File: src/rtl/pc_stack.sv
// pc_stack: Hack CPU program counter with an integrated return-address stack.
// Latency: every command takes effect at the rising edge that samples it; outputs are registered state.
// Option: define PC_STACK_FAULT_EN to trap overflow/underflow into a sticky err flag; otherwise the stack is circular.
module pc_stack #(
  parameter int               WIDTH     = 16,
  parameter int               DEPTH     = 8,
  parameter logic [WIDTH-1:0] RESET_VEC = '0
) (
  input  logic                       clk,
  input  logic                       reset,
  input  logic [WIDTH-1:0]           in,
  input  logic                       load,
  input  logic                       inc,
  input  logic                       call,
  input  logic                       ret,
  output logic [WIDTH-1:0]           out,
  output logic [$clog2(DEPTH):0]     depth,
  output logic                       empty,
  output logic                       full,
  output logic                       err
);

  localparam int AW = $clog2(DEPTH);
  localparam int DW = AW + 1;

  // Return-address storage; contents are don't-care after reset, so no reset on the array.
  logic [WIDTH-1:0] stack [DEPTH];

  // sp is the write index (next free slot), wrapping mod DEPTH; depth_q counts valid entries.
  logic [AW-1:0]    sp, sp_nxt, sp_dec;
  logic [DW-1:0]    depth_q, depth_nxt;
  logic [WIDTH-1:0] out_q, out_nxt, ret_addr, top;
  logic             err_q, err_nxt;
  logic             push_en;
  logic             full_w, empty_w;

  assign ret_addr = out_q + WIDTH'(1);
  assign sp_dec   = sp - AW'(1);
  assign top      = stack[sp_dec];
  assign full_w   = (depth_q == DW'(DEPTH));
  assign empty_w  = (depth_q == '0);

  // Next-state decode; priority is call > ret > load > inc > hold (reset is applied in the register).
  always_comb begin
    out_nxt   = out_q;
    depth_nxt = depth_q;
    sp_nxt    = sp;
    err_nxt   = err_q;
    push_en   = 1'b0;
    if (call) begin
      out_nxt = in;
`ifdef PC_STACK_FAULT_EN
      if (full_w) begin
        // Overflow: jump still happens, but the return address is dropped.
        err_nxt = 1'b1;
      end else begin
        push_en   = 1'b1;
        sp_nxt    = sp + AW'(1);
        depth_nxt = depth_q + DW'(1);
      end
`else
      // Circular stack: overflow overwrites the oldest entry, depth saturates.
      push_en = 1'b1;
      sp_nxt  = sp + AW'(1);
      if (!full_w) depth_nxt = depth_q + DW'(1);
`endif
    end else if (ret) begin
`ifdef PC_STACK_FAULT_EN
      if (empty_w) begin
        // Underflow: PC holds.
        err_nxt = 1'b1;
      end else begin
        out_nxt   = top;
        sp_nxt    = sp_dec;
        depth_nxt = depth_q - DW'(1);
      end
`else
      // Underflow jumps to whatever stale entry sits at the wrapped index.
      out_nxt = top;
      sp_nxt  = sp_dec;
      if (!empty_w) depth_nxt = depth_q - DW'(1);
`endif
    end else if (load) begin
      out_nxt = in;
    end else if (inc) begin
      out_nxt = ret_addr;
    end
  end

  // Control state register with synchronous reset.
  always_ff @(posedge clk) begin
    if (reset) begin
      out_q   <= RESET_VEC;
      depth_q <= '0;
      sp      <= '0;
      err_q   <= 1'b0;
    end else begin
      out_q   <= out_nxt;
      depth_q <= depth_nxt;
      sp      <= sp_nxt;
      err_q   <= err_nxt;
    end
  end

  // Stack write; a call sampled together with reset must not push.
  always_ff @(posedge clk) begin
    if (push_en && !reset) stack[sp] <= ret_addr;
  end

  assign out   = out_q;
  assign depth = depth_q;
  assign empty = empty_w;
  assign full  = full_w;
  assign err   = err_q;

endmodule

File: config.mk
export PLATFORM = asap7
export DESIGN_NAME = pc_stack
export DESIGN_NICKNAME = d
export VERILOG_FILES = /design/src/rtl/pc_stack.sv
export SDC_FILE = /design/constraint.sdc
export NUM_CORES = 1
export LEC_CHECK = 0
export BUFFER_PORTS_ARGS = -buffer_cell BUFx2_ASAP7_75t_R
export CORE_UTILIZATION = 35
export CORNER = BC
export DETAILED_ROUTE_END_ITERATION = 10
export GPL_TIMING_DRIVEN = 0
export MAX_ROUTING_LAYER = M5
export SETUP_SLACK_MARGIN = 5.0
export SLEW_MARGIN = 20
export SYNTH_ARGS = -nofsm -noshare
export SYNTH_HDL_FRONTEND = slang
export SYNTH_SLANG_ARGS = --single-unit
export TNS_END_PERCENT = 30
File: constraint.sdc
# times in ps, capacitances in fF
create_clock -name clk -period 300 [get_ports clk]
set_input_delay 0 -clock clk [delete_from_list [all_inputs] [get_ports clk]]
set_output_delay 0 -clock clk [all_outputs]
set_load 10 [all_outputs]
# ---- After elaboration in Yosys (flattened, before gate mapping)
# Memory sizes are Yosys's and may differ from the RTL's.
# Index checks and enable logic that the tools add are counted.
# W data, S select, Z words.
dict set report totals {
  regBits 23
  mem_bits_rw 128
  input_bits 22
  n_memories 1
}
dict set report op_classes {
  n_addsub 5
  n_eq_ne 3
  n_mux 13
  reduce_logical 6
}
# name depth width read_ports rd_clocked_by_memory_dff wr line_no
set mem_list {}
lappend mem_list {stack 8 16 1 0 1 27} ;# logic [WIDTH-1:0] stack [DEPTH];
# cell count
set ops {}
lappend ops {{$mux W16} 4}
lappend ops {{$add A16 B1 Y16 const B} 1}
lappend ops {{$mux W4} 4}
lappend ops {{$mux W3} 2}
lappend ops {{$add A4 B1 Y4 const B} 1}
lappend ops {{$eq A4 B4 Y1 const B} 1}
lappend ops {{$logic_not A4 Y1} 1}
lappend ops {{$ne A2 B2 Y1 const B} 2}
lappend ops {{$reduce_bool A4 Y1} 1}
lappend ops {{$sub A4 B1 Y4 const B} 1}
lappend ops {{$add A3 B1 Y3 const B} 1}
lappend ops {{$mux W1} 3}
lappend ops {{$reduce_and A3 Y1} 1}
lappend ops {{$sub A3 B1 Y3 const B} 1}
lappend ops {{$reduce_bool A2 Y1} 1}
lappend ops {{$logic_and A1 B1 Y1} 1}
lappend ops {{$logic_not A1 Y1} 1}

# ---- Logic depth before layout (Yosys ltp)
# Gate-level depths: netlist of the first run.
dict set report depth {
  ltp_word 5
  mapped_depth 8
}

# ---- Worst setup path after synthesis of the first run
# No wires, ideal clock.
dict set report synth_path {
  kind {reg2reg}
  startpoint {register depth_q[3] (netlist: depth[3])}
  endpoint {register depth_q[3] (netlist: depth[3])}
  setup_ps 15.0
  arrival_ps 214.3
  setup_slack_ps 70.6
  path_stages_with_launch 7
  path_buffers 0
  cell_sequence {DFFHQNx1 > INVx1 > AND4x1 > OAI21x1 > OA21x2 > XNOR2x2 > AND2x2}
}
# item line_no
set synth_lines {}
lappend synth_lines {{from (decl)} 31} ;# logic [DW-1:0] depth_q, depth_nxt;
lappend synth_lines {{from (signal assigned)} 99} ;# depth_q <= depth_nxt;
lappend synth_lines {{$eq A4 B4 Y1} 40} ;# assign full_w = (depth_q == DW'(DEPTH));
lappend synth_lines {{net full} 19} ;# output logic full,
lappend synth_lines {{$ne A2 B2 Y1 (no source line)} -}
lappend synth_lines {{$reduce_and A3 Y1 (no source line)} -}
# The timed path passes the listed nets, and every way through them passes these cells. The select of a mux whose other input is x is not followed.
# A chain may end at the register's enable or synchronous reset.

# ---- Final worst setup path of the first run
dict set report layout_path {
  startpoint {register sp[1]}
  endpoint {memory stack[7][9]}
}
# item line_no
set layout_lines {}
lappend layout_lines {{from (decl)} 30} ;# logic [AW-1:0] sp, sp_nxt, sp_dec;
lappend layout_lines {{from (signal assigned)} 100} ;# sp <= sp_nxt;
lappend layout_lines {{to (decl)} 27}
# No word-level cell before the write port.

==> metrics, run 1 <==
leakage 80.6 nW; sw frac 0.293; status finished, final reports clean; post-DP HPWL 2020 um; fin crit period around 260 ps; Antenna Cells 0; WL per Instance approximately 2.5 um; cts bufs inserted 17; max_cap viols 0; Combinational Power Share 0.317; startpoint types register; # H-tree levels 4; Sw Pwr 1.01 mW; Final setup viols 0; Setup Crit Path Kind reg2reg; Worst Skew 4.40 ps; Total GRT Usage 0.116; Rel. slew slack 0.809; Die W between 15 and 20 um; clock latency on the worst-skew pair 63 ps; CTS tree done; #FFs+latches synth 151; gr ovfl total 0; syn_area_per_cell ~0.13 um^2; Critical Path Slowest Stage Cell DFFHQNx1; Syn-to-layout area delta 17.2%; CP dominant cell by count BUFx2; Mapped Area 109 um^2; first-pass GRT wire length 4220 um; Hold Crit Depth 5; DR WL M3 1370 um; DR vias/cell approximately 7.3; CP arrival ~310 ps; M2 wire length 1200 um; drt initial violations 189; Boundary Pins 45; clk slew on worst S/H paths 13 ps; initial core utilization 0.352; Async S/R FF share, synth 0; Detailed Route WL 2820 um; Worst path max stage delay between 40 and 50 ps; largest net degree at the start of global routing 17; Hold Crit Class in2reg; final slew viol count 0; reg-to-reg slack, setup 41 ps; GPL Wtd Cong 0.644; Top Usage Layer GRT M2; core area 309 um^2; Tightest Pin Transition 61.2 ps; WL M4 199 um; Die Area 385 um^2; Filler Cell Count 1,509; crit share post-route 0.863; Post-Place Cell Area 116 um^2; most frequent cell after synthesis DFFHQNx1; sequential area share after synthesis 0.405; routed vias 8,291; cell internal pwr 2.43 mW; IO Port Bufs 41; CTS Sinks ~150; Netlist cell types 31; Final Hold Viols 0; CP Capture Type register; fraction of layout cells with a size suffix above 1 0.440; Synth Net Count 880; DRT antenna net count 0; GR Util M3 0.182; final instance area 128 um^2; RSZ-0062 raised after global routing no; vias in the first global route ~7.3k; total setup buffers inserted after CTS 0; Primary FF master, synth DFFHQNx1; synth warn 1; Final nets about 1.0k; top cells by area, synth DFFHQNx1 40%, NAND2x1 11%, OA21x2 11%; Critical Path Fanout Max 10; fmax 3860 MHz; worst vdd rail ir drop 0.00624 V; setup total negative slack 0 ps; cells on worst reg2reg path 7; clk buf depth 2; DRC 0; GR M2 Demand/Resource 0.217; Cell Chain, Critical Path BUFx3, BUFx2, BUFx2, OR4x1, BUFx2, NAND2x1, OA21x2; Post-Syn Instances 857; Power Density 26,900 nW/um^2; M4 Use GR 0.0129; Root Buffer BUFx4; router iterations before antenna repair 5; Clk pwr share 0.267; # rows 65; Yosys top cell by area DFFHQNx1; post-synth top area share 0.405; Die Ht 19.6 um; share of total power in sequential cells 0.416; Data required, critical path 353 ps; Post-synth top cells 151 x DFFHQNx1, 141 x NAND2x1, 117 x OA21x2
[cells by family after synthesis]
family	after synthesis	share of synthesized area
xor gates and xnor gates	17	0.0251
adders and majority gates	1	0.00188
buffers and inverters	125	0.0659
DFF	151	0.405
other	1	0.000402
AOI/OAI and AO/OA	274	0.268
and+or+nand+nor	288	0.234
[power by group through the flow]
stage               logic (mW)  registers (mW)  clock network [mW]
finish                    1.09            1.43               0.918
global route              1.13            1.44               0.943
CTS                       1.08            1.43               0.920
detailed placement        1.05            1.45                   0
global placement          1.05            1.45                   0
floorplan                0.938            1.43                   0
[registers in the layout (all words and copies together) (netlist names)]
name and count:
depth 4, out 16, stack 128, sp 3
[path summary, 6_finish.rpt]
path,startpoint,endpoint
hold reg to reg,stack[3][6],stack[3][6]
setup / recovery,sp[1],stack[7][9]
hold / removal,ret,sp[2]
setup reg to reg,sp[1],stack[7][9]
[metal layers]
layer | up-vias | part of all wire
M7 | - | 0
M6 | 0 | 0
M2 | 4618 | 0.43
M5 | 0 | 0.018
M3 | 429 | 0.48
M4 | 60 | 0.070
M1 | 3184 | -
[cell usage in the layout, fill, tap and decap left out, types with 16 or more instances in the layout]
cell      Yosys  layout
OA21x2      117     117
INVx1        67      67
BUFx2        57     169
DFFHQNx1    151     151
OA211x2      49      49
NAND2x1     141     141
AND2x2       39      39
AO21x1       62      62
NOR2x1       24      24
OR3x1        34      34
BUFx10        0      16
AND3x1       19      19
[critical path: cells and delay by family, from the launching register on]
kind | cells | cell delay [ps]
compound gates | 1 | 17
buf+inv | 4 | 128
flops | 1 | 44
simple gates | 2 | 56
[final cells by class]
type	instances	area, um^2	share of cell area
buffer	58	4.24	0.0333
clock buffer	26	5.93	0.0465
clock inverter	6	0.875	0.00686
inverter	67	2.93	0.0230
multi-input combinational	580	57.6	0.451
sequential	151	44.0	0.345
tap	130	3.79	0.0297
tie	1	0.0437	0.000343
timing repair buffer	112	8.16	0.0640
[per-stage QoR]
step,setup WS (ps),utilization,hold slack [ps],instances,total power [mW]
floorplan,70.6,-,5.20,857,2.37
global route,33.8,0.413,1.83,1131,3.52
detailed placement,39.4,0.374,17.9,1028,2.50
global placement,42.0,0.374,18.0,1028,2.50
finish,41.1,0.413,2.74,1131,3.43
CTS,42.2,0.413,1.44,1131,3.43
[timing repair]
item                                   CTS  global route
endpoints found under the hold margin   26             0
hold buffers                            71             0
gates resized for setup                  0             0
Note: power is estimated with default switching activity, not from simulation.
==> run 2: changes to the inputs <==
--- a/config.mk
+++ b/config.mk
@@ -6,11 +6,12 @@
 export NUM_CORES = 1
 export LEC_CHECK = 0
 export BUFFER_PORTS_ARGS = -buffer_cell BUFx2_ASAP7_75t_R
-export CORE_UTILIZATION = 35
+export CORE_UTILIZATION = 64
 export CORNER = BC
 export DETAILED_ROUTE_END_ITERATION = 10
 export GPL_TIMING_DRIVEN = 0
 export MAX_ROUTING_LAYER = M5
+export PLACE_DENSITY = 0.85
 export SETUP_SLACK_MARGIN = 5.0
 export SLEW_MARGIN = 20
 export SYNTH_ARGS = -nofsm -noshare
==> constraint.sdc (replaced) <==
# times in ps, capacitances in fF
create_clock -name clk -period 335 [get_ports clk]
set_input_delay 0 -clock clk [delete_from_list [all_inputs] [get_ports clk]]
set_output_delay 0 -clock clk [all_outputs]
set_load 10 [all_outputs]
==> run 2 against run 1 <==
Wire length decreased by 7.9%. Final cell count decreased by 3.0%. Global-route usage grew 6.6 points. Via count is 3.6% higher. Largest power group unchanged. First-iteration DRC count increased by 10%. Critical endpoint is now stack[7][10]. Flip-flop and latch count unchanged. Die area shrank 41%.
==> metrics, run 2 (synthesis results as in run 1) <==
setup slack at placement 78.8 ps; WL M4 370 um; Largest Register stack; Hold Crit Depth 5; DRC 0; # rows 47; leakage 80.5 nW; total setup buffers inserted after CTS 0; DR WL M3 1290 um; Rel. slew slack 0.823; fin crit period 257 ps; worst vdd rail ir drop approximately 0.007 V; Detailed Route WL 2600 um; crit share post-route 0.768; final slew viol count 0; cts bufs inserted 17; Filler Cell Count between 700 and 800; gr ovfl total 0; RSZ-0062 raised after global routing no; Total GRT Usage 0.182; Boundary Pins 45; Syn-to-layout area delta 16.1%; # H-tree levels 4; Final nets 1,014; routed vias 8,588; Power Density 24,200 nW/um^2; Final setup viols 0; IO Port Bufs 41; CTS tree done; router iterations before antenna repair 4; Die W between 15 and 20 um; M2 wire length 893 um; max reg flops 128; Total Power 3.06 mW; Resized cells post-CTS 0; Final WS setup 77.7 ps; CP Capture Type register; cells on worst reg2reg path 7; Hold Crit Class in2reg; DR top layer M5; placed insts 992; GPL Wtd Cong about 0.7; CTS Sinks between 150 and 200; reg-to-reg slack, setup 78 ps; Die Area between 200 and 250 um^2; setup total negative slack 0 ps; clock latency on the worst-skew pair 63 ps; initial core utilization 0.662; Die Ht 15.0 um; most common cell after layout, fill and taps aside BUFx2; Tightest Pin Transition 56.8 ps; DRT antenna net count 0; Critical Path Fanout Max 10; max_cap viols 0; Antenna Cells 0; largest net degree at the start of global routing 17; clk slew on worst S/H paths 12 ps; Root Buffer BUFx4; fmax 3890 MHz; post-DP HPWL 1850 um; status finished, final reports clean; Worst Skew 4.36 ps; most frequent cells in the layout 174 x BUFx2, 151 x DFFHQNx1, 141 x NAND2x1; Setup Crit Path Kind reg2reg; fraction of layout cells with a size suffix above 1 0.441; WL per Instance 2.37 um; Data required, critical path 388 ps; vias in the first global route just under 8k; drt initial violations about 210; startpoint types register; CP arrival 311 ps; core area 164 um^2; first-pass GRT wire length 4050 um; clk buf depth 2; fin cells about 1.1k; DR vias/cell 7.83; Final Hold Viols 0
-- run 2: per-stage QoR --
stage,instance area [um^2],hold slack (ps),utilization
6_report,126,6.45,0.768
5_1_grt,126,6.09,0.768
4_1_cts,126,2.92,0.768
3_5_place_dp,115,17.1,0.696
3_3_place_gp,115,16.5,0.696
2_1_floorplan,109,5.20,-
-- run 2: worst paths after layout --
kind | start | to
hold reg to reg | stack[4][6] | stack[4][6]
hold / removal | call | depth[1]
setup reg to reg | sp[1] | stack[7][10]
setup / recovery | sp[1] | stack[7][10]
-- run 2: power breakdown --
group | switching (mW) | internal (mW) | leakage, nW
Clock | 0.280 | 0.511 | 6.09
Combinational | 0.427 | 0.556 | 52.0
Sequential | 0.181 | 1.10 | 22.4
Total | 0.888 | 2.17 | 80.5
-- run 2: per-layer routing --
layer  global-route usage  vias to the layer above
M5                 0.0262                        0
M4                 0.0334                       52
M7                      -                        -
M1                      -                     3189
M2                  0.330                     4605
M3                  0.288                      742
M6                      -                        0
-- run 2: cell type report --
| class | instances | area [um^2] | area share |
|---|---|---|---|
| Multi-Input combinational cell | 580 | 57.6 | 0.456 |
| Sequential cell | 151 | 44.0 | 0.349 |
| Timing Repair Buffer | 115 | 8.38 | 0.0664 |
| Clock buffer | 26 | 5.93 | 0.0470 |
| Buffer | 58 | 4.24 | 0.0336 |
| Inverter | 67 | 2.93 | 0.0232 |
| Tap cell | 94 | 2.74 | 0.0217 |
| Clock inverter | 5 | 0.452 | 0.00358 |
| Tie cell | 1 | 0.0437 | 0.000346 |
-- run 2: repair_timing --
action,in CTS,in global routing
endpoints found under the setup margin,0,0
endpoints found under the hold margin,25,0
hold buffers,74,0
-- run 2: critical path: stages (launching register included) --
cell and delay (ps):
DFFHQNx1 43, BUFx3 26, BUFx2 30, BUFx2 32, OR4x1 41, BUFx2 35, NAND2x1 14, OA21x2 17
==> run 3: changes to the inputs <==
--- a/config.mk
+++ b/config.mk
@@ -6,12 +6,12 @@
 export NUM_CORES = 1
 export LEC_CHECK = 0
 export BUFFER_PORTS_ARGS = -buffer_cell BUFx2_ASAP7_75t_R
-export CORE_UTILIZATION = 64
+export CORE_UTILIZATION = 55
 export CORNER = BC
 export DETAILED_ROUTE_END_ITERATION = 10
 export GPL_TIMING_DRIVEN = 0
 export MAX_ROUTING_LAYER = M5
-export PLACE_DENSITY = 0.85
+export PLACE_DENSITY = 0.78
 export SETUP_SLACK_MARGIN = 5.0
 export SLEW_MARGIN = 20
 export SYNTH_ARGS = -nofsm -noshare
==> constraint.sdc (replaced) <==
# times in ps, capacitances in fF
create_clock -name clk -period 210 [get_ports clk]
set_input_delay 0 -clock clk [delete_from_list [all_inputs] [get_ports clk]]
set_output_delay 0 -clock clk [all_outputs]
set_load 10 [all_outputs]
==> run 3 against run 2 <==
The run now ends with setup timing unresolved. Hold slack worse by 2.2 ps. Die area rose by 14%. Worst setup slack got worse by 92 ps. Register-to-register slack worse by 92 ps. Via count grew 1.3%. Wire length increased by 10%. Critical path type unchanged. Critical endpoint is now stack[2][11].
==> metrics, run 3 (synthesis results as in run 1) <==
max reg flops 128; gr ovfl total 0; CTS tree done; # rows 51; fin crit period 224 ps; Tightest Pin Transition 55.6 ps; startpoint types register; CTS Sinks ~150; Boundary Pins 45; clock latency on the worst-skew pair around 63 ps; Cell Chain, Critical Path OR4x2, OR3x2, OR3x1, XNOR2x2, BUFx6f, AND3x1, AO21x1; WHS ~4.2 ps; clk buf depth 2; routed vias 8,696; crit share post-route 1.07; core area 193 um^2; GPL Wtd Cong 0.643; Detailed Route WL 2870 um; max_cap viols 0; most common cell after layout, fill and taps aside DFFHQNx1; Final Hold Viols 0; failing checks setup timing; fmax around 4500 MHz; setup total negative slack -146 ps; Root Buffer BUFx4; worst vdd rail ir drop ~0.012 V; most frequent cells in the layout 145 x DFFHQNx1, 136 x BUFx2, 128 x NAND2x1; status complete, but fails checks; Critical Path Slowest Stage Cell DFFHQNx2; final instance area 133 um^2; Critical Path Fanout Max 5; Antenna Cells 0; Worst path max stage delay 44 ps; WL per Instance 2.52 um; vias in the first global route 7,924; Die Area approximately 260 um^2; Rel. slew slack 0.826; WL M4 395 um; M2 wire length 975 um; Die W 16.1 um; Worst Skew 4.51 ps; flip-flop and latch area ~44 um^2; Filler Cell Count approximately 900; clk slew on worst S/H paths 12 ps; reg-to-reg slack, setup -14 ps; Post-Place Cell Area 115 um^2; DRT antenna net count 0; area occupied by multi-input gates roughly 59 um^2; first-pass GRT wire length about 4200 um; fraction of layout cells with a size suffix above 1 0.484; Final setup viols 19; drt initial violations ~170; RSZ-0062 raised after global routing yes; router iterations before antenna repair 4; IO Port Bufs 41; post-DP HPWL 1920 um; largest net degree at the start of global routing 17; Die Ht ~16 um; Setup Crit Path Kind reg2reg; Final nets approximately 1.0k; Syn-to-layout area delta 22.4%; Final WS setup -14.3 ps; initial core utilization 0.565; DR WL M3 roughly 1400 um; CP arrival approximately 280 ps; Hold Crit Class in2reg; # H-tree levels 4; cts bufs inserted 17; Largest Register stack; Power Density 37,400 nW/um^2; CP Capture Type register; DR vias/cell 7.64; Data required, critical path 264 ps; final slew viol count 0; DRC 0; leakage 91.4 nW; Total GRT Usage 0.172
## run 3: power breakdown
| group | internal [mW] | switching, mW | total, mW |
|---|---|---|---|
| combinational | 0.964 | 0.699 | 1.66 |
| sequential | 1.76 | 0.289 | 2.05 |
| clock | 0.810 | 0.458 | 1.27 |
| total | 3.53 | 1.45 | 4.98 |
## run 3: layout make-up
cell class	count	area share
buffer	58	0.0431
multi-input combinational	580	0.441
timing repair buffer	147	0.0925
inverter	67	0.0222
sequential	151	0.331
tie	1	0.000328
tap	102	0.0223
clock inverter	5	0.00328
clock buffer	27	0.0444
## run 3: path summary, 6_finish.rpt
path	startpoint	endpoint	depth (start not counted)
worst min register to register	stack[4][5]	stack[4][5]	2
worst max register to register	out[1]	stack[2][11]	7
worst max-delay path	out[1]	stack[2][11]	7
worst min-delay path	in[0]	out[0]	5
## run 3: through the flow
stage / power (mW) / utilization / worst slack [ps] / cells
floorplan: 3.39 / - / -11.4 / 857
global placement: 3.56 / 0.597 / -41.7 / 1000
detailed placement: 3.57 / 0.597 / -43.0 / 1000
CTS: 4.92 / 0.677 / -9.24 / 1124
global route: 5.08 / 0.692 / -14.7 / 1138
finish: 4.98 / 0.692 / -14.3 / 1138
## run 3: critical path: cells and delay by family (launching register included)
| kind | cells | cell delay, ps |
|---|---|---|
| simple gates | 4 | 113 |
| flops | 1 | 44 |
| xor+xnor | 1 | 28 |
| buf+inv | 1 | 16 |
| compound gates | 1 | 12 |
## run 3: layer usage
layer / part of all wire / vias up / track usage
M7: 0 / - / -
M3: 0.50 / 686 / 0.280
M2: 0.34 / 4671 / 0.285
M4: 0.14 / 85 / 0.0515
M1: - / 3254 / -
M6: 0 / 0 / -
M5: 0.026 / 0 / 0.0247
## run 3: timing repair
action | 4_1_cts | 5_1_grt
resized for setup | 56 | 34
gates cloned | 1 | 2
setup buffers | 26 | 12
pin swaps | 29 | 29
hold endpoints to repair | 27 | 0
endpoints found under the setup margin | 108 | 102
hold buffers | 65 | 0
